Note: the PDK is modified. The flow below ran on IHP SG13G2 with a modified .lib file, in which the cells' delays, pin capacitances and power were randomly rescaled. The results are therefore not those of the original IHP SG13G2. The other PDK files (.lef, .gds, wire RC) are unchanged.

$ cat src/rtl/mac_pkg.sv
// Shared types and default widths for the multiply-accumulate processing element.
// Holds the FSM state encoding and the default operand/accumulator widths.
// Ports: none (package).
package mac_pkg;

    localparam int DATA_WIDTH_DEF = 8;
    localparam int ACC_WIDTH_DEF  = 24;
    localparam int LEN_WIDTH      = 16;

    typedef enum logic [1:0] {
        IDLE  = 2'd0,
        RUN   = 2'd1,
        DRAIN = 2'd2,
        DONE  = 2'd3
    } mac_state_t;

endpackage

$ cat src/rtl/mac_pe_if.sv
// Handshake/data bundle between a MAC processing element and its controller.
// master drives control, length and operands; slave returns ready, chained b, result and status.
// Ports: start, clr, len, in_valid/in_ready, a_in, b_in, b_out, b_valid_out, acc_out, acc_valid, ovf, busy.
interface mac_pe_if
    import mac_pkg::*;
#(
    parameter int DATA_WIDTH = DATA_WIDTH_DEF,
    parameter int ACC_WIDTH  = ACC_WIDTH_DEF
);
    logic                  start;
    logic                  clr;
    logic [LEN_WIDTH-1:0]  len;
    logic                  in_valid;
    logic                  in_ready;
    logic [DATA_WIDTH-1:0] a_in;
    logic [DATA_WIDTH-1:0] b_in;
    logic [DATA_WIDTH-1:0] b_out;
    logic                  b_valid_out;
    logic [ACC_WIDTH-1:0]  acc_out;
    logic                  acc_valid;
    logic                  ovf;
    logic                  busy;

    modport master (
        output start, clr, len, in_valid, a_in, b_in,
        input  in_ready, b_out, b_valid_out, acc_out, acc_valid, ovf, busy
    );

    modport slave (
        input  start, clr, len, in_valid, a_in, b_in,
        output in_ready, b_out, b_valid_out, acc_out, acc_valid, ovf, busy
    );

endinterface

$ cat src/rtl/mac_sat_add.sv
// Accumulator adder with optional clamp-on-overflow, signed or unsigned.
// Latency: combinational. Backpressure: none.
// Ports: a_dat (accumulator), b_dat (extended product), sum_dat, ovf (overflow of this add).
module mac_sat_add #(
    parameter int ACC_WIDTH = 24,
    parameter int SIGNED    = 0,
    parameter int SATURATE  = 1
) (
    input  logic [ACC_WIDTH-1:0] a_dat,
    input  logic [ACC_WIDTH-1:0] b_dat,
    output logic [ACC_WIDTH-1:0] sum_dat,
    output logic                 ovf
);

    localparam int MSB = ACC_WIDTH - 1;

    logic [ACC_WIDTH:0]   raw;
    logic [ACC_WIDTH-1:0] sat_val;

    always_comb begin
        raw     = {1'b0, a_dat} + {1'b0, b_dat};
        ovf     = 1'b0;
        sat_val = '1;
        if (SIGNED != 0) begin
            // Two's complement overflow: like-signed operands give an opposite-signed sum.
            ovf = (a_dat[MSB] == b_dat[MSB]) && (raw[MSB] != a_dat[MSB]);
            // Clamp toward the direction of the incoming term.
            sat_val = b_dat[MSB] ? {1'b1, {(ACC_WIDTH-1){1'b0}}}
                                 : {1'b0, {(ACC_WIDTH-1){1'b1}}};
        end else begin
            ovf = raw[ACC_WIDTH];
        end
        sum_dat = (ovf && (SATURATE != 0)) ? sat_val : raw[ACC_WIDTH-1:0];
    end

endmodule

$ cat src/rtl/mac_pe.sv
// Two-stage multiply-accumulate processing element computing a len-term dot product.
// Latency: acc_valid 3 cycles after the last accepted term (product reg, add, drain/done).
// Backpressure: in_ready high only in RUN while terms remain; b_out chains accepted b operands.
module mac_pe
    import mac_pkg::*;
#(
    parameter int DATA_WIDTH = DATA_WIDTH_DEF,
    parameter int ACC_WIDTH  = ACC_WIDTH_DEF,
    parameter int SIGNED     = 0,
    parameter int SATURATE   = 1
) (
    input  logic     clk,
    input  logic     rst_n,
    mac_pe_if.slave  bus
);

    localparam int PW = 2 * DATA_WIDTH;

    mac_state_t            state_q, state_d;
    logic [LEN_WIDTH-1:0]  rem_q, rem_d;
    logic [PW-1:0]         prod_q, prod_d;
    logic                  prod_vld_q, prod_vld_d;
    logic [DATA_WIDTH-1:0] b_q, b_d;
    logic                  b_vld_q, b_vld_d;
    logic [ACC_WIDTH-1:0]  acc_q, acc_d;
    logic                  ovf_q, ovf_d;

    logic                  in_ready;
    logic                  accept;
    logic                  start_ok;
    logic [PW-1:0]         a_ext, b_ext;
    logic [ACC_WIDTH-1:0]  prod_ext;
    logic [ACC_WIDTH-1:0]  sum;
    logic                  add_ovf;

    assign in_ready = (state_q == RUN) && (rem_q != '0);
    assign accept   = bus.in_valid && in_ready && !bus.clr;
    assign start_ok = (state_q == IDLE) && bus.start && !bus.clr;

    // Operands are widened to the product width first so the low PW bits of the
    // multiply are correct for both two's complement and unsigned operands.
    always_comb begin
        if (SIGNED != 0) begin
            a_ext    = {{DATA_WIDTH{bus.a_in[DATA_WIDTH-1]}}, bus.a_in};
            b_ext    = {{DATA_WIDTH{bus.b_in[DATA_WIDTH-1]}}, bus.b_in};
            prod_ext = ACC_WIDTH'($signed(prod_q));
        end else begin
            a_ext    = {{DATA_WIDTH{1'b0}}, bus.a_in};
            b_ext    = {{DATA_WIDTH{1'b0}}, bus.b_in};
            prod_ext = ACC_WIDTH'(prod_q);
        end
    end

    mac_sat_add #(
        .ACC_WIDTH (ACC_WIDTH),
        .SIGNED    (SIGNED),
        .SATURATE  (SATURATE)
    ) u_sat_add (
        .a_dat   (acc_q),
        .b_dat   (prod_ext),
        .sum_dat (sum),
        .ovf     (add_ovf)
    );

    always_comb begin
        state_d    = state_q;
        rem_d      = rem_q;
        prod_d     = prod_q;
        prod_vld_d = 1'b0;
        b_d        = b_q;
        b_vld_d    = 1'b0;
        acc_d      = acc_q;
        ovf_d      = ovf_q;

        case (state_q)
            IDLE: begin
                if (start_ok) begin
                    rem_d   = bus.len;
                    acc_d   = '0;
                    ovf_d   = 1'b0;
                    state_d = (bus.len == '0) ? DONE : RUN;
                end
            end
            RUN: begin
                // Leave RUN one cycle after the final accept, once its product is
                // being added, so DRAIN/DONE see the complete sum.
                if (rem_q == '0) begin
                    state_d = DRAIN;
                end
            end
            DRAIN:   state_d = DONE;
            DONE:    state_d = IDLE;
            default: state_d = IDLE;
        endcase

        if (accept) begin
            rem_d      = rem_q - 1'b1;
            prod_d     = a_ext * b_ext;
            prod_vld_d = 1'b1;
            b_d        = bus.b_in;
            b_vld_d    = 1'b1;
        end

        if (prod_vld_q) begin
            acc_d = sum;
            ovf_d = ovf_q | add_ovf;
        end

        if (bus.clr) begin
            state_d    = IDLE;
            rem_d      = '0;
            acc_d      = '0;
            ovf_d      = 1'b0;
            prod_vld_d = 1'b0;
            b_vld_d    = 1'b0;
        end
    end

    always_ff @(posedge clk or negedge rst_n) begin
        if (!rst_n) begin
            state_q    <= IDLE;
            rem_q      <= '0;
            prod_q     <= '0;
            prod_vld_q <= 1'b0;
            b_q        <= '0;
            b_vld_q    <= 1'b0;
            acc_q      <= '0;
            ovf_q      <= 1'b0;
        end else begin
            state_q    <= state_d;
            rem_q      <= rem_d;
            prod_q     <= prod_d;
            prod_vld_q <= prod_vld_d;
            b_q        <= b_d;
            b_vld_q    <= b_vld_d;
            acc_q      <= acc_d;
            ovf_q      <= ovf_d;
        end
    end

    assign bus.in_ready    = in_ready;
    assign bus.b_out       = b_q;
    assign bus.b_valid_out = b_vld_q;
    assign bus.acc_out     = acc_q;
    assign bus.acc_valid   = (state_q == DONE);
    assign bus.ovf         = ovf_q;
    assign bus.busy        = (state_q != IDLE);

endmodule

$ cat src/flat_wrapper.sv
// flat-port wrapper written by rule: the top's interface ports become plain ports
module mac_pe_flat import mac_pkg::*;
#(
    parameter int DATA_WIDTH = DATA_WIDTH_DEF,
    parameter int ACC_WIDTH  = ACC_WIDTH_DEF,
    parameter int SIGNED     = 0,
    parameter int SATURATE   = 1
)
  (clk, rst_n, bus_start, bus_clr, bus_len, bus_in_valid, bus_a_in, bus_b_in, bus_in_ready, bus_b_out, bus_b_valid_out, bus_acc_out, bus_acc_valid, bus_ovf, bus_busy);
  mac_pe_if #(.DATA_WIDTH(DATA_WIDTH), .ACC_WIDTH(ACC_WIDTH)) bus_i ();
  input  logic clk;
  input  logic rst_n;
  input wire logic [$bits(bus_i.start)-1:0] bus_start;
  input wire logic [$bits(bus_i.clr)-1:0] bus_clr;
  input wire logic [$bits(bus_i.len)-1:0] bus_len;
  input wire logic [$bits(bus_i.in_valid)-1:0] bus_in_valid;
  input wire logic [$bits(bus_i.a_in)-1:0] bus_a_in;
  input wire logic [$bits(bus_i.b_in)-1:0] bus_b_in;
  output wire logic [$bits(bus_i.in_ready)-1:0] bus_in_ready;
  output wire logic [$bits(bus_i.b_out)-1:0] bus_b_out;
  output wire logic [$bits(bus_i.b_valid_out)-1:0] bus_b_valid_out;
  output wire logic [$bits(bus_i.acc_out)-1:0] bus_acc_out;
  output wire logic [$bits(bus_i.acc_valid)-1:0] bus_acc_valid;
  output wire logic [$bits(bus_i.ovf)-1:0] bus_ovf;
  output wire logic [$bits(bus_i.busy)-1:0] bus_busy;
  assign bus_i.start = bus_start;
  assign bus_i.clr = bus_clr;
  assign bus_i.len = bus_len;
  assign bus_i.in_valid = bus_in_valid;
  assign bus_i.a_in = bus_a_in;
  assign bus_i.b_in = bus_b_in;
  assign bus_in_ready = bus_i.in_ready;
  assign bus_b_out = bus_i.b_out;
  assign bus_b_valid_out = bus_i.b_valid_out;
  assign bus_acc_out = bus_i.acc_out;
  assign bus_acc_valid = bus_i.acc_valid;
  assign bus_ovf = bus_i.ovf;
  assign bus_busy = bus_i.busy;
  mac_pe #(.DATA_WIDTH(DATA_WIDTH), .ACC_WIDTH(ACC_WIDTH), .SIGNED(SIGNED), .SATURATE(SATURATE)) u_core (.clk(clk), .rst_n(rst_n), .bus(bus_i));
endmodule
$ cat config.mk
export PLATFORM = ihp-sg13g2
export DESIGN_NAME = mac_pe_flat
export DESIGN_NICKNAME = d
export VERILOG_FILES = /design/src/rtl/mac_pkg.sv /design/src/rtl/mac_pe_if.sv /design/src/rtl/mac_sat_add.sv /design/src/rtl/mac_pe.sv /design/src/flat_wrapper.sv
export SDC_FILE = /design/constraint.sdc
export NUM_CORES = 1
export LEC_CHECK = 0
export ABC_AREA = 1
export CAP_MARGIN = 10
export CORE_MARGIN = 24
export CORE_UTILIZATION = 50
export DETAILED_ROUTE_END_ITERATION = 10
export DONT_BUFFER_PORTS = 1
export GPL_TIMING_DRIVEN = 0
export LIB_FILES = /design/modified/sg13g2_stdcell_typ_1p20V_25C.lib
export PLACE_DENSITY_LB_ADDON = 0.25
export SLEW_MARGIN = 25
export SYNTH_ARGS = -nofsm -noshare
export SYNTH_HDL_FRONTEND = slang
export SYNTH_HIERARCHICAL = 1
export SYNTH_SLANG_ARGS = --single-unit
$ cat constraint.sdc
create_clock -name clk -period 2.9 [get_ports clk]
set_input_delay 0.435 -clock clk [delete_from_list [all_inputs] [get_ports clk]]
set_output_delay 0.435 -clock clk [all_outputs]
set_load 0.02 [all_outputs]
$ cat ihp-sg13g2_excerpts/config.mk
# Some lines of ihp-sg13g2/config.mk
# The design's config.mk overrides what is set with ?=.
export DONT_USE_CELLS += \
sg13g2_lgcp_1 \
sg13g2_sighold \
sg13g2_slgcp_1 \
sg13g2_dfrbp_2
export MIN_ROUTING_LAYER    ?= Metal2
export MAX_ROUTING_LAYER    ?= Metal5
$ cat ihp-sg13g2_excerpts/tech.lef
# Some lines of ihp-sg13g2/lef/sg13g2_tech.lef
LAYER Metal1
  TYPE ROUTING ;
  DIRECTION HORIZONTAL ;
  PITCH 0.42 ;
  WIDTH 0.16 ;
END Metal1
LAYER Metal2
  TYPE ROUTING ;
  DIRECTION VERTICAL ;
  PITCH 0.48 ;
  WIDTH 0.20 ;
END Metal2
LAYER Metal3
  TYPE ROUTING ;
  DIRECTION HORIZONTAL ;
  PITCH 0.42 ;
  WIDTH 0.20 ;
END Metal3
LAYER Metal4
  TYPE ROUTING ;
  DIRECTION VERTICAL ;
  PITCH 0.48 ;
  WIDTH 0.20 ;
END Metal4
LAYER Metal5
  TYPE ROUTING ;
  DIRECTION HORIZONTAL ;
  PITCH 0.42 ;
  WIDTH 0.20 ;
END Metal5
# Some lines of ihp-sg13g2/lef/sg13g2_stdcell.lef
SITE CoreSite
  CLASS CORE ;
  SIZE 0.48 BY 3.78 ;
END CoreSite
$ cat ihp-sg13g2_excerpts/setRC.tcl
# Some lines of ihp-sg13g2/setRC.tcl
# kohm/um and pF/um, for estimates until the routed wires are extracted.
set_layer_rc -layer Metal2 -resistance 2.53519E-03 -capacitance 1.69121E-04
set_layer_rc -layer Metal3 -resistance 1.54329E-03 -capacitance 1.82832E-04
set_layer_rc -layer Metal4 -resistance 6.31424E-04 -capacitance 1.66454E-04
set_layer_rc -layer Metal5 -resistance 6.84051E-04 -capacitance 8.57431E-05
set_wire_rc -signal -resistance 2.07259E-03 -capacitance 1.73072E-04
set_wire_rc -clock -resistance 2.48603E-03 -capacitance 1.44812E-04
$ cat ihp-sg13g2_excerpts/modified/cells.lib
/* modified .lib (not the original values) */
/* An excerpt, not the whole library; the values are the modified ones that the flow read. It holds,
   for a selection of cell families, the type with the most total area after synthesis (run 1). Some
   cells of the worst setup path after synthesis (run 1) are included. Delay tables are given for
   some arcs of that path, cut to the rows and columns near its slews and loads. Where several
   tables fit an arc's edges, the slowest sets its delay; tables that set no delay on this path are
   left out. The other tables are samples, cut to their first index points. Everything else is left
   out. */
/* /design/modified/sg13g2_stdcell_typ_1p20V_25C.lib (modified) */
library (sg13g2_stdcell_typ_1p20V_25C) {
  delay_model : table_lookup;
  capacitive_load_unit (1,pf);
  leakage_power_unit : "1pW";
  time_unit : "1ns";
  voltage_unit : "1V";
  nom_voltage : 1.2;
  power_lut_template (POWER_7x7ds1) {
    variable_1 : input_transition_time;
    variable_2 : total_output_net_capacitance;
  }
  lu_table_template (TIMING_DELAY_7x7ds1) {
    variable_1 : input_net_transition;
    variable_2 : total_output_net_capacitance;
  }
  power_lut_template (passive_POWER_7x1ds1) {
    variable_1 : input_transition_time;
  }
  cell (sg13g2_a21oi_1) {
    area : 9.072;
    cell_leakage_power : 255.284;
    pin (Y) {
      direction : "output";
      function : "!((A1*A2)+B1)";
      max_capacitance : 0.3;
      timing () {
        related_pin : "A1";
        timing_sense : negative_unate;
        timing_type : combinational;
        cell_rise (TIMING_DELAY_7x7ds1) {
          index_1 ("0.0186, 0.0966");
          index_2 ("0.001, 0.0234");
          values ( \
            "0.0511321, 0.194786", \
            "0.0791861, 0.230167" \
          );
        }
      }
    }
    pin (A1) {
      direction : "input";
      capacitance : 0.00213988;
      rise_capacitance : 0.00212;
      fall_capacitance : 0.00215976;
    }
    pin (A2) {
      direction : "input";
      capacitance : 0.00216514;
      rise_capacitance : 0.00219803;
      fall_capacitance : 0.00213224;
    }
    pin (B1) {
      direction : "input";
      capacitance : 0.00204359;
      rise_capacitance : 0.00209365;
      fall_capacitance : 0.00199353;
    }
  }
  cell (sg13g2_and2_1) {
    area : 9.072;
    cell_leakage_power : 229.809;
    pin (X) {
      direction : "output";
      function : "(A*B)";
      max_capacitance : 0.3;
      timing () {
        related_pin : "A";
        timing_sense : positive_unate;
        timing_type : combinational;
        cell_rise (TIMING_DELAY_7x7ds1) {
          index_1 ("0.0186, 0.0966");
          index_2 ("0.001, 0.0234, 0.039");
          values ( \
            "0.0629826, 0.128328, 0.169846", \
            "0.0935628, 0.159833, 0.201278" \
          );
        }
      }
    }
    pin (A) {
      direction : "input";
      capacitance : 0.00259341;
      rise_capacitance : 0.00259526;
      fall_capacitance : 0.00259155;
    }
    pin (B) {
      direction : "input";
      capacitance : 0.00258684;
      rise_capacitance : 0.00264129;
      fall_capacitance : 0.00253239;
    }
  }
  cell (sg13g2_buf_16) {
    area : 45.36;
    pin (X) {
      direction : "output";
      function : "A";
      max_capacitance : 4.8;
      timing () {
        related_pin : "A";
        timing_sense : positive_unate;
        timing_type : combinational;
        cell_rise (TIMING_DELAY_7x7ds1) {
          index_1 ("0.0186, 0.0966, 0.174");
          index_2 ("0.001, 0.3744");
          values ( \
            "0.0632456, 0.146834", \
            "0.105779, 0.190717", \
            "0.133369, 0.220585" \
          );
        }
      }
    }
    pin (A) {
      direction : "input";
      capacitance : 0.0148334;
      rise_capacitance : 0.0150821;
      fall_capacitance : 0.0145847;
    }
  }
  cell (sg13g2_buf_8) {
    area : 23.5872;
    cell_leakage_power : 1953.39;
    pin (X) {
      direction : "output";
      function : "A";
      max_capacitance : 2.4;
    }
    pin (A) {
      direction : "input";
      capacitance : 0.00745223;
      rise_capacitance : 0.0075767;
      fall_capacitance : 0.00732777;
    }
  }
  cell (sg13g2_dfrbpq_1) {
    area : 48.9888;
    cell_leakage_power : 1112.92;
    pin (Q) {
      direction : "output";
      function : "IQ";
      max_capacitance : 0.3;
      timing () {
        related_pin : "CLK";
        timing_sense : non_unate;
        timing_type : rising_edge;
        cell_rise (TIMING_DELAY_7x7ds1) {
          index_1 ("0.0186, 0.0966");
          index_2 ("0.001, 0.0234");
          values ( \
            "0.218837, 0.310178", \
            "0.271436, 0.363583" \
          );
        }
      }
    }
    pin (CLK) {
      direction : "input";
      capacitance : 0.00199417;
      rise_capacitance : 0.00213793;
      fall_capacitance : 0.00182645;
      internal_power () {
        rise_power (passive_POWER_7x1ds1) {
          index_1 ("0.0186, 0.0966");
          values ( \
            "0.00640714, 0.00618309" \
          );
        }
      }
    }
    pin (D) {
      direction : "input";
      capacitance : 0.00102213;
      rise_capacitance : 0.00101486;
      fall_capacitance : 0.0010294;
    }
    pin (RESET_B) {
      direction : "input";
      capacitance : 0.0036624;
      rise_capacitance : 0.00366954;
      fall_capacitance : 0.00365643;
    }
    ff (IQ,IQN) {
      clear : "RESET_B'";
      clocked_on : "CLK";
      next_state : "D";
    }
  }
  cell (sg13g2_inv_1) {
    area : 5.4432;
    cell_leakage_power : 111.516;
    pin (Y) {
      direction : "output";
      function : "!(A)";
      max_capacitance : 0.3;
      timing () {
        related_pin : "A";
        timing_sense : negative_unate;
        timing_type : combinational;
        cell_rise (TIMING_DELAY_7x7ds1) {
          index_1 ("0.0186, 0.0966, 0.174");
          index_2 ("0.001, 0.0234");
          values ( \
            "0.0164518, 0.0679175", \
            "0.0318667, 0.101903", \
            "0.0395674, 0.128824" \
          );
        }
      }
    }
    pin (A) {
      direction : "input";
      capacitance : 0.0031542;
      rise_capacitance : 0.00321112;
      fall_capacitance : 0.00309728;
    }
  }
  cell (sg13g2_mux2_1) {
    area : 18.144;
    cell_leakage_power : 586.287;
    pin (X) {
      direction : "output";
      function : "(!S*A0)+(S*A1)";
      max_capacitance : 0.3;
      timing () {
        related_pin : "A0";
        timing_sense : positive_unate;
        timing_type : combinational;
        cell_rise (TIMING_DELAY_7x7ds1) {
          index_1 ("0.0186, 0.0966");
          index_2 ("0.001, 0.0234");
          values ( \
            "0.0645429, 0.122237", \
            "0.0935559, 0.151521" \
          );
        }
      }
    }
    pin (A0) {
      direction : "input";
      capacitance : 0.002002;
      rise_capacitance : 0.00203257;
      fall_capacitance : 0.00197142;
    }
    pin (A1) {
      direction : "input";
      capacitance : 0.00207692;
      rise_capacitance : 0.00210737;
      fall_capacitance : 0.00204647;
    }
    pin (S) {
      direction : "input";
      capacitance : 0.00363622;
      rise_capacitance : 0.00366954;
      fall_capacitance : 0.0036029;
    }
  }
  cell (sg13g2_nand2_1) {
    area : 7.2576;
    cell_leakage_power : 194.989;
    pin (Y) {
      direction : "output";
      function : "!(A*B)";
      max_capacitance : 0.3;
      timing () {
        related_pin : "A";
        timing_sense : negative_unate;
        timing_type : combinational;
        cell_fall (TIMING_DELAY_7x7ds1) {
          index_1 ("0.0186, 0.0966");
          index_2 ("0.001, 0.0234");
          values ( \
            "0.0286418, 0.117935", \
            "0.0502846, 0.157319" \
          );
        }
      }
    }
    pin (A) {
      direction : "input";
      capacitance : 0.00213559;
      rise_capacitance : 0.00216645;
      fall_capacitance : 0.00210472;
    }
    pin (B) {
      direction : "input";
      capacitance : 0.00220381;
      rise_capacitance : 0.00229106;
      fall_capacitance : 0.00211655;
    }
  }
  cell (sg13g2_nor2_1) {
    area : 7.2576;
    cell_leakage_power : 145.116;
    pin (Y) {
      direction : "output";
      function : "!(A+B)";
      max_capacitance : 0.3;
      timing () {
        related_pin : "B";
        timing_sense : negative_unate;
        timing_type : combinational;
        cell_fall (TIMING_DELAY_7x7ds1) {
          index_1 ("0.0186, 0.0966, 0.174, 0.3294");
          index_2 ("0.001, 0.0234");
          values ( \
            "0.0186479, 0.0626795", \
            "0.036717, 0.101814", \
            "0.0463621, 0.131033", \
            "0.0585388, 0.174725" \
          );
        }
      }
      internal_power () {
        related_pin : "B";
        rise_power (POWER_7x7ds1) {
          index_1 ("0.0186, 0.0966, 0.174");
          index_2 ("0.001, 0.0234");
          values ( \
            "0.00139557, 0.0016566", \
            "0.00134345, 0.00149835", \
            "0.00143972, 0.00148453" \
          );
        }
      }
    }
    pin (A) {
      direction : "input";
      capacitance : 0.00215888;
      rise_capacitance : 0.00213865;
      fall_capacitance : 0.00217912;
    }
    pin (B) {
      direction : "input";
      capacitance : 0.00207253;
      rise_capacitance : 0.00212487;
      fall_capacitance : 0.00202019;
    }
  }
  cell (sg13g2_nor2_2) {
    area : 10.8864;
    pin (Y) {
      direction : "output";
      function : "!(A+B)";
      max_capacitance : 0.3;
      timing () {
        related_pin : "B";
        timing_sense : negative_unate;
        timing_type : combinational;
        cell_rise (TIMING_DELAY_7x7ds1) {
          index_1 ("0.0186, 0.0966");
          index_2 ("0.001, 0.0234");
          values ( \
            "0.0264018, 0.0844196", \
            "0.0438472, 0.113256" \
          );
        }
      }
    }
    pin (A) {
      direction : "input";
      capacitance : 0.00412036;
      rise_capacitance : 0.0040879;
      fall_capacitance : 0.00415282;
    }
    pin (B) {
      direction : "input";
      capacitance : 0.00397907;
      rise_capacitance : 0.0040833;
      fall_capacitance : 0.00387483;
    }
  }
  cell (sg13g2_nor3_2) {
    area : 16.3296;
    pin (Y) {
      direction : "output";
      function : "!(A+B+C)";
      max_capacitance : 0.6;
      timing () {
        related_pin : "C";
        timing_sense : negative_unate;
        timing_type : combinational;
        cell_rise (TIMING_DELAY_7x7ds1) {
          index_1 ("0.0186, 0.0966");
          index_2 ("0.001, 0.0468");
          values ( \
            "0.0393532, 0.215497", \
            "0.0590983, 0.240413" \
          );
        }
        cell_fall (TIMING_DELAY_7x7ds1) {
          index_1 ("0.0186, 0.0966, 0.174");
          index_2 ("0.001, 0.0468");
          values ( \
            "0.0186284, 0.063783", \
            "0.0368819, 0.103242", \
            "0.046232, 0.132767" \
          );
        }
      }
    }
    pin (A) {
      direction : "input";
      capacitance : 0.00408938;
      rise_capacitance : 0.00404268;
      fall_capacitance : 0.00413608;
    }
    pin (B) {
      direction : "input";
      capacitance : 0.00408378;
      rise_capacitance : 0.00408261;
      fall_capacitance : 0.00408494;
    }
    pin (C) {
      direction : "input";
      capacitance : 0.00395601;
      rise_capacitance : 0.00407764;
      fall_capacitance : 0.00383438;
    }
  }
  cell (sg13g2_o21ai_1) {
    area : 9.072;
    cell_leakage_power : 317.866;
    pin (Y) {
      direction : "output";
      function : "!((A1+A2)*B1)";
      max_capacitance : 0.3;
      timing () {
        related_pin : "A1";
        timing_sense : negative_unate;
        timing_type : combinational;
        cell_rise (TIMING_DELAY_7x7ds1) {
          index_1 ("0.0186, 0.0966, 0.174");
          index_2 ("0.001, 0.0234");
          values ( \
            "0.0768677, 0.257171", \
            "0.109651, 0.294437", \
            "0.130967, 0.32633" \
          );
        }
      }
    }
    pin (A1) {
      direction : "input";
      capacitance : 0.00310183;
      rise_capacitance : 0.00318705;
      fall_capacitance : 0.00301661;
    }
    pin (A2) {
      direction : "input";
      capacitance : 0.00307335;
      rise_capacitance : 0.00324534;
      fall_capacitance : 0.00290137;
    }
    pin (B1) {
      direction : "input";
      capacitance : 0.00295286;
      rise_capacitance : 0.00303565;
      fall_capacitance : 0.00287007;
    }
  }
  cell (sg13g2_or2_1) {
    area : 9.072;
    cell_leakage_power : 168.896;
    pin (X) {
      direction : "output";
      function : "(A+B)";
      max_capacitance : 0.3;
      timing () {
        related_pin : "A";
        timing_sense : positive_unate;
        timing_type : combinational;
        cell_rise (TIMING_DELAY_7x7ds1) {
          index_1 ("0.0186, 0.0966");
          index_2 ("0.001, 0.0234");
          values ( \
            "0.079477, 0.172501", \
            "0.131878, 0.225639" \
          );
        }
      }
    }
    pin (A) {
      direction : "input";
      capacitance : 0.00192563;
      rise_capacitance : 0.00191825;
      fall_capacitance : 0.00193299;
    }
    pin (B) {
      direction : "input";
      capacitance : 0.00179175;
      rise_capacitance : 0.00183219;
      fall_capacitance : 0.00175131;
    }
  }
  cell (sg13g2_tielo) {
    area : 7.2576;
    cell_leakage_power : 93.7138;
    pin (L_LO) {
      direction : "output";
      function : "0";
    }
  }
  cell (sg13g2_xnor2_1) {
    area : 14.5152;
    cell_leakage_power : 301.889;
    pin (Y) {
      direction : "output";
      function : "!(A^B)";
      max_capacitance : 0.3;
      timing () {
        related_pin : "A";
        timing_sense : positive_unate;
        timing_type : combinational;
        when : "B";
        cell_rise (TIMING_DELAY_7x7ds1) {
          index_1 ("0.0186, 0.0966, 0.174");
          index_2 ("0.001, 0.0234");
          values ( \
            "0.0656323, 0.126813", \
            "0.093519, 0.155586", \
            "0.112595, 0.175661" \
          );
        }
      }
      timing () {
        related_pin : "A";
        timing_sense : non_unate;
        timing_type : combinational;
        cell_rise (TIMING_DELAY_7x7ds1) {
          index_1 ("0.0186, 0.0966, 0.174");
          index_2 ("0.001, 0.0234, 0.039");
          values ( \
            "0.0489565, 0.167773, 0.248712", \
            "0.073744, 0.196725, 0.277991", \
            "0.0891425, 0.22173, 0.303699" \
          );
        }
      }
      internal_power () {
        related_pin : "B";
        rise_power (POWER_7x7ds1) {
          index_1 ("0.0186, 0.0966");
          index_2 ("0.001, 0.0234, 0.039");
          values ( \
            "0.00707965, 0.00705022, 0.00688961", \
            "0.00677955, 0.00691986, 0.00688576" \
          );
        }
      }
    }
    pin (A) {
      direction : "input";
      capacitance : 0.00399147;
      rise_capacitance : 0.00401504;
      fall_capacitance : 0.00396791;
    }
    pin (B) {
      direction : "input";
      capacitance : 0.0036127;
      rise_capacitance : 0.00362782;
      fall_capacitance : 0.00359758;
    }
  }
}
The following results are with the modified .lib, not the original.
======== Use of the excerpt's cells after synthesis (run 1) ========
cells by type
  library cell                   number  area of all instances (um^2)
  dfrbpq_1                       68      3331.2
  nor2_1                         213     1545.9
  xnor2_1                        80      1161.2
  nand2_1                        121     878.2
  inv_1                          115     626.0
  a21oi_1                        57      517.1
  o21ai_1                        56      508.0
  nor3_2                         18      293.9
  buf_8                          9       212.3
  buf_16                         4       181.4
  nor2_2                         16      174.2
  mux2_1                         7       127.0
  and2_1                         10      90.7
  or2_1                          3       27.2
  tielo                          1       7.3
  types not in the excerpt (19)  211     2275.1
  total                          989     11956.8

======== Slew, load and delay along the worst setup path after synthesis (run 1) ========
No wires, ideal clock.
start of the path
  path type ............................... in2reg
  input arrival ........................... 0.4350 ns
arcs
  library cell  timing arc  transitions   input slew (ns)  load (pF)  arc delay (ns)
  buf_16        A -> X      rise -> rise  0.0000           0.0279     0.0591
  nand2_2       B -> Y      rise -> fall  0.0227           0.0060     0.0434
  xnor2_1       A -> Y      fall -> rise  0.0304           0.0094     0.0974
  nor2_1        B -> Y      rise -> fall  0.0973           0.0039     0.0452
  nor2_2        B -> Y      fall -> rise  0.0295           0.0084     0.0487
  xnor2_1       A -> Y      rise -> rise  0.0462           0.0037     0.0829
  xor2_1        B -> X      rise -> rise  0.0649           0.0043     0.1013
  nand2_1       A -> Y      rise -> fall  0.0607           0.0040     0.0537
  nor2b_2       B_N -> Y    fall -> fall  0.0408           0.0036     0.0714
  xnor2_1       B -> Y      fall -> rise  0.0206           0.0058     0.0685
  xnor2_1       B -> Y      rise -> rise  0.0736           0.0058     0.0949
  xor2_1        B -> X      rise -> rise  0.0772           0.0053     0.1108
  xnor2_1       B -> Y      rise -> rise  0.0680           0.0061     0.0934
  nor2b_2       B_N -> Y    rise -> rise  0.0781           0.0062     0.1045
  nor3_2        C -> Y      rise -> fall  0.0386           0.0058     0.0287
  nor3_2        C -> Y      fall -> rise  0.0255           0.0082     0.0687
  nor3_2        C -> Y      rise -> fall  0.0754           0.0067     0.0395
  nor3_2        C -> Y      fall -> rise  0.0262           0.0058     0.0599
  nor2b_2       A -> Y      rise -> fall  0.0645           0.0040     0.0307
  nor2_1        B -> Y      fall -> rise  0.0212           0.0021     0.0364
  nor2_1        B -> Y      rise -> fall  0.0320           0.0038     0.0278
  nor3_2        C -> Y      fall -> rise  0.0249           0.0041     0.0530
  nor2b_2       A -> Y      rise -> fall  0.0539           0.0010     0.0245
end of the path
  arrival ................................. 1.8794 ns
  data required time ...................... 2.7367 ns
  slack ................................... 0.8573 ns

The following results are with the modified .lib, not the original.
==> results.md, run 1 <==
- Status: complete, but fails checks
- Violated checks: max-fanout violations
- Drt pass-1 iters: 4
- Crit end category: flip-flop
- Synth area leaders: dfrbpq_1, nor2_1, xnor2_1
- Yosys reg bits: 68
- WHS: 0.184 ns
- CP max stage cell: dfrbpq_1
- Internal cell power: 0.00214 W
- Largest net degree at the start of global routing: ~70
- Fmax: 0.392 GHz
- Crit Path Max Fanout: 8
- Sw power: 0.00117 W
- Critical Path AT: 2.67 ns
- PD cells: 253 mW/mm2
- Largest family of logic cells by synthesized area: simple AND/OR/NAND/NOR gates
- DRC: 0
- Final Net Count: ~1100
- Hold path cells: 1
- Syn avg cell area: 12.1 um2
- Max_cap viols: 0
- Initial core utilization: 51.2%
- Full die area: 0.0411 mm2
- Total chip power: between 0.003 and 0.004 W
- Initial antenna violation count: 0
- Clock buffer depth: 2
- Switching share of power: 35.4%
- Global-route wire length before repair: 35800 um
- Top cell type by total area after synthesis: dfrbpq_1
- CTS root buf: buf_8
- Mapped cell area: 0.0120 mm2
- Worst slew pin tran: roughly 0.32 ns
- Primary FF master, synth: dfrbpq_1
- Sequential Power Share: 34.7%
- Xor and xnor fraction of the mapped netlist area: a little over an eighth
- Number of tapcells: 0
- Total gr overflow: 0
- TritonCTS Buffers: 17
- Slew Viols, Final: 0
- DP HPWL: 17800 um
- Internal reg-to-reg setup slack: 0.35 ns
- Area Growth Syn to Fin: 9.24%
- CTS tree: done
- Minimum clock period: ~2.6 ns
- Syn Inst Count: 989
- Clk pwr share: between 20 and 30%
- Hold crit path type: input pin to flip-flop
- Hold Buf Count CTS: 0
- Worst Setup Start Kind: flip-flop
- Clock Pin Slew Worst Setup and Hold Paths: 0.03 ns
- Setup violators final: 0
- Pleak: 1240 nW
- Max-fanout violation count: 1
- Final Hold Viols: 0
- Routed wire length: 22200 um
- RSZ-0062 raised after global routing: false
- Post-CTS Setup Bufs: 0
- H-tree levels: 4
- Worst clock skew: 0.00620 ns
- Vias in the first global route: roughly 5700
- Worst r2r path cells: 27
- YS warnings: 5
- Rows: 40
- Die width: 203 um
- Worst path max stage delay: 0.27 ns
- ANT cells: 0
- Ratio of cells with drive above 1 in the final layout: 12.1%
- WS Path Type: flip-flop to flip-flop
- Share of the synthesized area in the top cell type: 27.9%
- Synth unique cells: 34
- Core area: 0.0234 mm2
- Via count: 5776
- CP required: 3.02 ns
- Mux cell area share after synthesis: about 1.1%
- Final setup TNS: 0 ns
- CTS sink count: slightly below 70
- Clock latency at the later pin of the worst-skew pair: 0.31 ns
- # IOs: 74
- Most frequent cell after synthesis: nor2_1
- Compound-cell area share of the yosys netlist: 9.77%
- 1st-iter DRT viols: 207
- Remaining antenna violation count: 0
- Post-synthesis simple-gate area fraction: 37.9%
- Wire per inst: 21.0 um
- Combinational power share: 36.7%
- Fin crit share: ~90%
- Die Height: 203 um
- Post-CTS resize count: 0
- Global placement routability congestion: 0.502
- Top cells by count, synth: nor2_1, nand2_1, inv_1
- GR Util All Layers: 7.31%
- Post-synthesis sequential area ratio: 27.9%
- Port buffer count: 0
- Slew Limit Headroom: between 80% and 90%
- Maximum vdd drop: approximately 13 mV
- Vias/cell: 5.47
[cells by family after synthesis]
kind of cell / Yosys count
compound gates: 124
xor+xnor: 110
buf+inv: 147
flops: 68
mux: 7
other cells: 1
simple gates: 532
[cell usage in the layout, fill, tap and decap left out, drive strengths merged]
cell / n
a21o: 3
a21oi: 62
a22oi: 3
and2: 10
and3: 2
buf: 79
dfrbpq: 68
inv: 119
mux2: 7
nand2: 142
nand2b: 13
nand3: 16
nand4: 1
nor2: 229
nor2b: 66
nor3: 45
nor4: 5
o21ai: 56
or2: 3
tielo: 16
xnor2: 80
xor2: 30
[layout make-up]
cell class                      count  area (um2)
Buffer                             28         532
Clock buffer                       29         836
Fill cell                        1395       10300
Inverter                          119         659
Multi-Input combinational cell    773        7430
Sequential cell                    68        3330
Tie cell                           16         116
Timing Repair Buffer               22         160
[critical path, delay by kind of cell (launching register included)]
family | cells | cell delay (ns)
and+or+nand+nor | 17 | 1.19
buffers and inverters | 9 | 0.84
DFF | 1 | 0.27
AOI/OAI and AO/OA | 1 | 0.06
[power by group through the flow]
stage / registers, W / logic (W) / clock network [W]
floorplan: 0.00110 / 0.000987 / 0
global placement: 0.00116 / 0.00115 / 0
detailed placement: 0.00116 / 0.00120 / 0
CTS: 0.00116 / 0.00121 / 0.000970
global route: 0.00118 / 0.00140 / 0.00101
finish: 0.00115 / 0.00121 / 0.000946
[stage by stage]
stage / cells / util, % / area (um2) / worst slack, ns
final: 1055 / 55.9 / 13100 / 0.348
after floorplan: 1004 / - / 12100 / 0.857
after global routing: 1055 / 55.9 / 13100 / 0.0500
after CTS: 1055 / 55.9 / 13100 / 0.318
after detailed placement: 1026 / 52.3 / 12200 / 0.345
after global placement: 1004 / 51.6 / 12100 / 0.649
[sequential cells by signal (all words and copies together) (netlist names)]
signal / count
u_core/prod_q: 16
u_core/bus.b_valid_out: 1
u_core/bus.acc_out: 24
u_core/state_q: 2
u_core/bus.b_out: 8
u_core/bus.ovf: 1
u_core/rem_q: 16
[path summary, 6_finish.rpt]
kind,startpoint,end
min,bus_clr,u_core/state_q[1]
max in group asynchronous,rst_n,u_core/prod_q[2]
min in group asynchronous,rst_n,u_core/bus.acc_out[19]
min reg2reg,u_core/rem_q[15],u_core/rem_q[15]
max,u_core/rem_q[0],u_core/prod_q[4]
max reg2reg,u_core/rem_q[0],u_core/prod_q[4]
[layer usage]
metal / vias up / routed length [um] / part of all wire [%] / track usage [%]
Metal3: 80 / 9800 / 44 / 11.8
Metal2: 2466 / 12000 / 54 / 18.1
Metal4: 0 / 342 / 1.5 / 0
Metal1: 3230 / - / - / -
Metal5: - / 0 / 0 / 0
No activity file was read; power rests on OpenSTA's default activity.
==> run 2: changes to the inputs <==
--- a/config.mk
+++ b/config.mk
@@ -11,7 +11,6 @@
 export CORE_UTILIZATION = 50
 export DETAILED_ROUTE_END_ITERATION = 10
 export DONT_BUFFER_PORTS = 1
-export GPL_TIMING_DRIVEN = 0
 export LIB_FILES = /design/modified/sg13g2_stdcell_typ_1p20V_25C.lib
 export PLACE_DENSITY_LB_ADDON = 0.25
 export SLEW_MARGIN = 25
==> constraint.sdc (replaced) <==
create_clock -name clk -period 2.3 [get_ports clk]
set_input_delay 0.345 -clock clk [delete_from_list [all_inputs] [get_ports clk]]
set_output_delay 0.345 -clock clk [all_outputs]
set_load 0.05 [all_outputs]
The following results are with the modified .lib, not the original.
==> run 2 against run 1 <==
Compared with the run above:
- the flow still finishes with violations (max-fanout violations)
- sequential share of layout area grew 0.58 points
- sequential cell count is the same
- first-iteration DRC count down 7.2%
- register-to-register slack worse by 0.11 ns
- die area unchanged
- power is 29% higher
- critical path depth decreased by 8
- wire length shrank 5.2%
- global-route usage down 0.34 points
- critical path type is now flip-flop to primary output
- highest routed layer unchanged
==> results.md, run 2 (synthesis gave the netlist of run 1 again) <==
- Status: complete, but fails checks
- Violated checks: max-fanout violations
- Number of tapcells: 0 (unchanged)
- Final Hold Viols: 0 (unchanged)
- Layout Cells excl Fill: 1056 (+0.095%)
- Internal cell power: 0.00267 W (+25%)
- Multi-input logic area: 0.00744 mm2 (+0.20%)
- Routed wire length: 21000 um (-5.2%)
- Ratio of cells with drive above 1 in the final layout: 10.9% (-1.2 points)
- FF+latch area: 0.00333 mm2 (unchanged)
- Maximum vdd drop: 4.61 mV (-66%)
- Slew Viols, Final: 0 (unchanged)
- RSZ-0062 raised after global routing: false
- Max-fanout violation count: 1 (unchanged)
- Fmax: 0.472 GHz
- Setup violators final: 0 (unchanged)
- H-tree levels: 4 (unchanged)
- Post-CTS resize count: 0 (unchanged)
- Sequential Power Share: 35.0% (+0.3 points)
- ANT cells: 0 (unchanged)
- Wire per inst: 19.9 um (-5.3%)
- Max_cap viols: 0 (unchanged)
- Worst slew pin tran: 0.405 ns (+0.0842 ns)
- WS Path Type: flip-flop to primary output
- Clock latency at the later pin of the worst-skew pair: 0.32 ns (about the same)
- Final Net Count: 1083 (+0.092%)
- Hold Buf Count CTS: 0 (unchanged)
- Global-route wire length before repair: 34000 um (-5.0%)
- Remaining antenna violation count: 0 (unchanged)
- CTS sink count: 68 (unchanged)
- Clk pwr share: 28.0% (-0.6 points)
- Area Growth Syn to Fin: 6.80%
- Switching share of power: 37.5% (+2.1 points)
- Clock Pin Slew Worst Setup and Hold Paths: 0.03 ns (about the same)
- Drt pass-1 iters: 5 (+1)
- CTS root buf: buf_8
- Initial core utilization: 51.2% (unchanged)
- Largest net degree at the start of global routing: 69 (unchanged)
- Sw power: 0.00160 W (+37%)
- Combinational power share: 37.0% (+0.3 points)
- Via count: 5779 (+0.052%)
- Port buffer count: 0 (unchanged)
- CTS tree: done
- Global placement routability congestion: 0.496 (-1.2%)
- Post-route core utilization: 54.6% (-1.2 points)
- DP HPWL: 16900 um (-4.9%)
- Most frequent cells in the layout: nor2_1, nand2_1, inv_1
- Vias in the first global route: 5717 (-0.42%)
- Worst Setup Start Kind: flip-flop
- Fin crit share: 92.1%
- CP required: 1.96 ns (-1.06 ns)
- DP Cell Count: 1027 (+0.097%)
- Die width: 203 um (unchanged)
- Final setup TNS: 0 ns (unchanged)
- 1st-iter DRT viols: 192 (-7.2%)
- # IOs: 74 (unchanged)
- Minimum clock period: 2.12 ns
- Pleak: 1250 nW (+0.93%)
- DRC: 0 (unchanged)
- Max reg flops: 24 (unchanged)
- Full die area: 0.0411 mm2 (unchanged)
- Post-CTS Setup Bufs: 0 (unchanged)
- Worst clock skew: 0.00507 ns (-0.00113 ns)
- GR Util All Layers: 6.98% (-0.34 points)
- Most common cell after layout, fill and taps aside: nor2_1
- TritonCTS Buffers: 17 (unchanged)
- Critical Path AT: 1.77 ns (-0.90 ns)
- Core area: 0.0234 mm2 (unchanged)
- Hold crit path type: input pin to flip-flop
- Die Height: 203 um (unchanged)
- Vias/cell: 5.47 (about the same)
- WHS: 0.0887 ns (-0.0957 ns)
- Filler cell count: 1386 (-0.65%)
- Total gr overflow: 0 (unchanged)
- Initial antenna violation count: 0 (unchanged)
- Crit Path Max Fanout: 3 (-5)
- Slew Limit Headroom: 83.8% (-3.4 points)
- PD cells: 335 mW/mm2 (+32%)
- Rows: 40 (unchanged)
- Clock buffer depth: 2 (unchanged)
- Crit end category: primary output
[run 2: path summary, 6_finish.rpt]
check                           slack (ns)                      to  depth (start not counted)              from
worst max-delay path                  0.18            bus_in_ready                         19   u_core/rem_q[0]
worst min-delay path                  0.09       u_core/state_q[1]                          1           bus_clr
worst max register to register        0.24        u_core/prod_q[7]                         24   u_core/rem_q[0]
worst min register to register        0.38        u_core/prod_q[6]                          2  u_core/prod_q[6]
max in group asynchronous             2.08        u_core/prod_q[7]                          0             rst_n
min in group asynchronous             0.16  u_core/bus.acc_out[19]                          0             rst_n
[run 2: metal layers]
| layer | global-route usage [%] | vias to the layer above | routed length [um] |
|---|---|---|---|
| Metal3 | 11.7 | 73 | 9570 |
| Metal2 | 16.8 | 2477 | 11000 |
| Metal5 | 0 | - | 0 |
| Metal1 | - | 3229 | - |
| Metal4 | 0 | 0 | 396 |
[run 2: per-stage QoR]
| stage | worst slack [ns] | power, W | cell area [um2] |
|---|---|---|---|
| 3_5_place_dp | 0.198 | 0.00308 | 11900 |
| 3_3_place_gp | 0.190 | 0.00305 | 11900 |
| 4_1_cts | 0.0468 | 0.00430 | 12700 |
| 6_report | 0.182 | 0.00427 | 12800 |
| 2_1_floorplan | 0.296 | 0.00278 | 12100 |
| 5_1_grt | 0.0113 | 0.00463 | 12800 |
[run 2: power groups by stage]
stage,Clock (W),Combinational [W],Sequential [W]
floorplan,0,0.00127,0.00151
global placement,0,0.00153,0.00152
detailed placement,0,0.00156,0.00151
CTS,0.00123,0.00157,0.00151
global route,0.00128,0.00181,0.00154
finish,0.00120,0.00158,0.00150
[run 2: cell type report]
type	count	area share, %
multi-input cells	773	58.3
flip-flops and latches	68	26.1
clock buffers	29	6.55
inverters	119	5.16
repair buffers	51	3.01
tie cells	16	0.909
[run 2: critical path, cell delays in order (launching register included)]
cell	delay, ns
dfrbpq_1	0.26
nor2_2	0.07
nand2_2	0.06
nor2_1	0.08
inv_1	0.05
nor3_2	0.09
nand2_2	0.06
nor2_2	0.05
inv_1	0.04
nor3_1	0.10
nand2_1	0.08
nor2_1	0.05
inv_1	0.04
nor2_2	0.05
inv_1	0.03
nor2_2	0.06
nand2b_2	0.05
nor2_1	0.05
nor3_1	0.04
buf_4	0.13
==> run 3: changes to the inputs <==
--- a/config.mk
+++ b/config.mk
@@ -13,6 +13,8 @@
 export DONT_BUFFER_PORTS = 1
 export LIB_FILES = /design/modified/sg13g2_stdcell_typ_1p20V_25C.lib
 export PLACE_DENSITY_LB_ADDON = 0.25
+export SETUP_SLACK_MARGIN = 0.2
+export SKIP_CTS_REPAIR_TIMING = 1
 export SLEW_MARGIN = 25
 export SYNTH_ARGS = -nofsm -noshare
 export SYNTH_HDL_FRONTEND = slang
The following results are with the modified .lib, not the original.
==> run 3 against run 2 <==
Compared with the run above:
- the flow still finishes with violations (max-fanout violations)
- worst hold slack gained 0.0016 ns
- clock power is essentially flat
- cell count grew 4.6%
- global-route usage is the same
- non-clock buffer count grew 49
- sequential power is essentially flat
- maximum frequency grew 0.51%
- critical endpoint is now u_core/bus.acc_out[2]
==> results.md, run 3 (synthesis gave the netlist of run 1 again) <==
- Status: complete, but fails checks
- Violated checks: max-fanout violations
- Worst clock skew: 0.00524 ns (+0.000176 ns)
- CTS root buf: buf_8
- Global-route wire length before repair: 34000 um (unchanged)
- Initial core utilization: 51.2% (unchanged)
- DP HPWL: 16900 um (unchanged)
- Area after DPL: 0.0119 mm2 (unchanged)
- Worst r2r path cells: 21 (-13%)
- RR Startpoint: u_core/bus.acc_out[2]
- Filler cell count: 1357 (-2.1%)
- Fmax: 0.475 GHz (+0.51%)
- PD cells: 333 mW/mm2 (-0.63%)
- Clock latency at the later pin of the worst-skew pair: 0.32 ns (about the same)
- Vias in the first global route: 5717 (unchanged)
- Final Net Count: 1132 (+4.5%)
- Combinational power share: 38.8% (+1.8 points)
- DP Cell Count: 1027 (unchanged)
- WS Path Type: flip-flop to flip-flop
- Port buffer count: 0 (unchanged)
- Core area: 0.0234 mm2 (unchanged)
- Rows: 40 (unchanged)
- Sequential Power Share: 34.1% (-0.9 points)
- Full die area: 0.0411 mm2 (unchanged)
- Final WS setup: 0.193 ns (+0.0107 ns)
- GR Util All Layers: 6.98% (unchanged)
- Vias/cell: 5.45 (-0.47%)
- Hold path cells: 1 (unchanged)
- WHS: 0.0903 ns (+0.00165 ns)
- Number of tapcells: 0 (unchanged)
- Max reg flops: 24 (unchanged)
- H-tree levels: 4 (unchanged)
- Largest net degree at the start of global routing: 69 (unchanged)
- Wire per inst: 20.0 um (+0.65%)
- Total gr overflow: 0 (unchanged)
- CTS sink count: 68 (unchanged)
- Worst Setup Start Kind: flip-flop
- Critical path endpoint: u_core/bus.acc_out[2]
- Slew Viols, Final: 0 (unchanged)
- Die Height: 203 um (unchanged)
- Remaining antenna violation count: 0 (unchanged)
- Crit Path Max Fanout: 3 (unchanged)
- Internal cell power: 0.00275 W (+2.9%)
- Minimum clock period: 2.11 ns (-0.0107 ns)
- Clock Pin Slew Worst Setup and Hold Paths: 0.03 ns (about the same)
- Clock buffer depth: 2 (unchanged)
- Ratio of cells with drive above 1 in the final layout: 13.8% (+2.9 points)
- CTS tree: done
- Most common cell after layout, fill and taps aside: nor2_1
- Via count: 6019 (+4.2%)
- Fin crit share: 91.6% (-0.47 points)
- Final Hold Viols: 0 (unchanged)
- Die width: 203 um (unchanged)
- Most frequent cells in the layout: nor2_1, nand2_1, inv_1
- Setup violators final: 0 (unchanged)
- DRC: 0 (unchanged)
- Routed wire length: 22100 um (+5.3%)
- TritonCTS Buffers: 17 (unchanged)
- Max_cap viols: 0 (unchanged)
- Max-fanout violation count: 1 (unchanged)
- Worst slew pin tran: 0.405 ns (-0.000288 ns)
- Area Growth Syn to Fin: 11.1%
- Maximum vdd drop: 3.60 mV (-22%)
- Drt pass-1 iters: 4 (-1)
- Finished Cell Area: 0.0133 mm2 (+4.0%)
- ANT cells: 0 (unchanged)
- Crit path from: u_core/bus.acc_out[2]
- Critical Path AT: 2.23 ns (+0.46 ns)
- Pre-CTS setup slack: 0.198 ns (unchanged)
- Sw power: 0.00167 W (+4.1%)
- Internal reg-to-reg setup slack: 0.19 ns (-0.05 ns)
- Global placement routability congestion: 0.496 (unchanged)
- Reg-to-Reg End: u_core/bus.acc_out[2]
- Pleak: 1220 nW (-2.4%)
- Layout Cells excl Fill: 1105 (+4.6%)
- RSZ-0062 raised after global routing: true
- Hold crit path type: input pin to flip-flop
- Clk pwr share: 27.1% (-0.9 points)
- # IOs: 74 (unchanged)
- Final setup TNS: 0 ns (unchanged)
- Initial antenna violation count: 0 (unchanged)
- CP required: 2.43 ns (+0.47 ns)
- Crit end category: flip-flop
- Slew Limit Headroom: 83.9% (about the same)
- Switching share of power: 37.7% (+0.26 points)
- 1st-iter DRT viols: 231 (+20%)
-- run 3: cell count changes in the layout (fill, tap and decap cells not counted), moves of 6 or more --
cell,before,now
dfrbpq_1,68,59
nor2b_1,40,34
nor2b_2,26,32
buf_1,58,96
buf_2,4,11
dfrbpq_2,0,9
-- run 3: worst min-delay path by stage --
stage,from,to,slack (ns)
6_report,bus_clr,u_core/state_q[1],0.09
5_1_grt,bus_clr,u_core/state_q[1],0.06
4_1_cts,bus_clr,u_core/state_q[1],0.07
3_5_place_dp,u_core/prod_q[6],u_core/prod_q[6],0.37
3_3_place_gp,u_core/rem_q[10],u_core/rem_q[10],0.36
2_1_floorplan,u_core/rem_q[11],u_core/rem_q[11],0.35
-- run 3: power by group through the flow --
| stage | Sequential, W | Combinational [W] | Clock (W) |
|---|---|---|---|
| detailed placement | 0.00151 | 0.00156 | 0 |
| global placement | 0.00152 | 0.00153 | 0 |
| CTS | 0.00151 | 0.00157 | 0.00123 |
| global route | 0.00154 | 0.00194 | 0.00128 |
| floorplan | 0.00151 | 0.00127 | 0 |
| finish | 0.00151 | 0.00171 | 0.00120 |
-- run 3: worst max-delay path, stage by stage, from the launching register on --
cell and delay [ns]:
dfrbpq_2 0.28, xor2_1 0.12, buf_1 0.11, buf_1 0.08, buf_1 0.07, buf_1 0.07, buf_1 0.07, buf_1 0.08
buf_1 0.07, buf_1 0.08, buf_1 0.08, buf_1 0.08, buf_1 0.08, buf_1 0.07, buf_1 0.07, buf_1 0.07
buf_1 0.07, buf_1 0.07, nor2b_1 0.03, o21ai_1 0.12, nand2_1 0.07, o21ai_1 0.06
-- run 3: through the flow --
step / utilization, % / total power (W)
3_3_place_gp: 51.0 / 0.00305
5_1_grt: 56.8 / 0.00477
4_1_cts: 54.5 / 0.00430
6_report: 56.8 / 0.00442
2_1_floorplan: - / 0.00278
3_5_place_dp: 51.0 / 0.00308
-- run 3: layout make-up --
class	count	area, um2	area share [%]
inverters	119	660	4.97
tie cells	16	116	0.874
repair buffers	100	809	6.09
clock buffers	29	836	6.30
multi-input cells	773	7510	56.6
flip-flops and latches	68	3350	25.2
-- run 3: layer usage --
layer	GRT usage (%)	wire (um)	part of all wire, %	vias to the layer above
Metal1	-	-	-	3326
Metal2	16.8	11900	54	2623
Metal3	11.7	9900	45	70
Metal4	0	326	1.5	0
Metal5	0	0	0	-
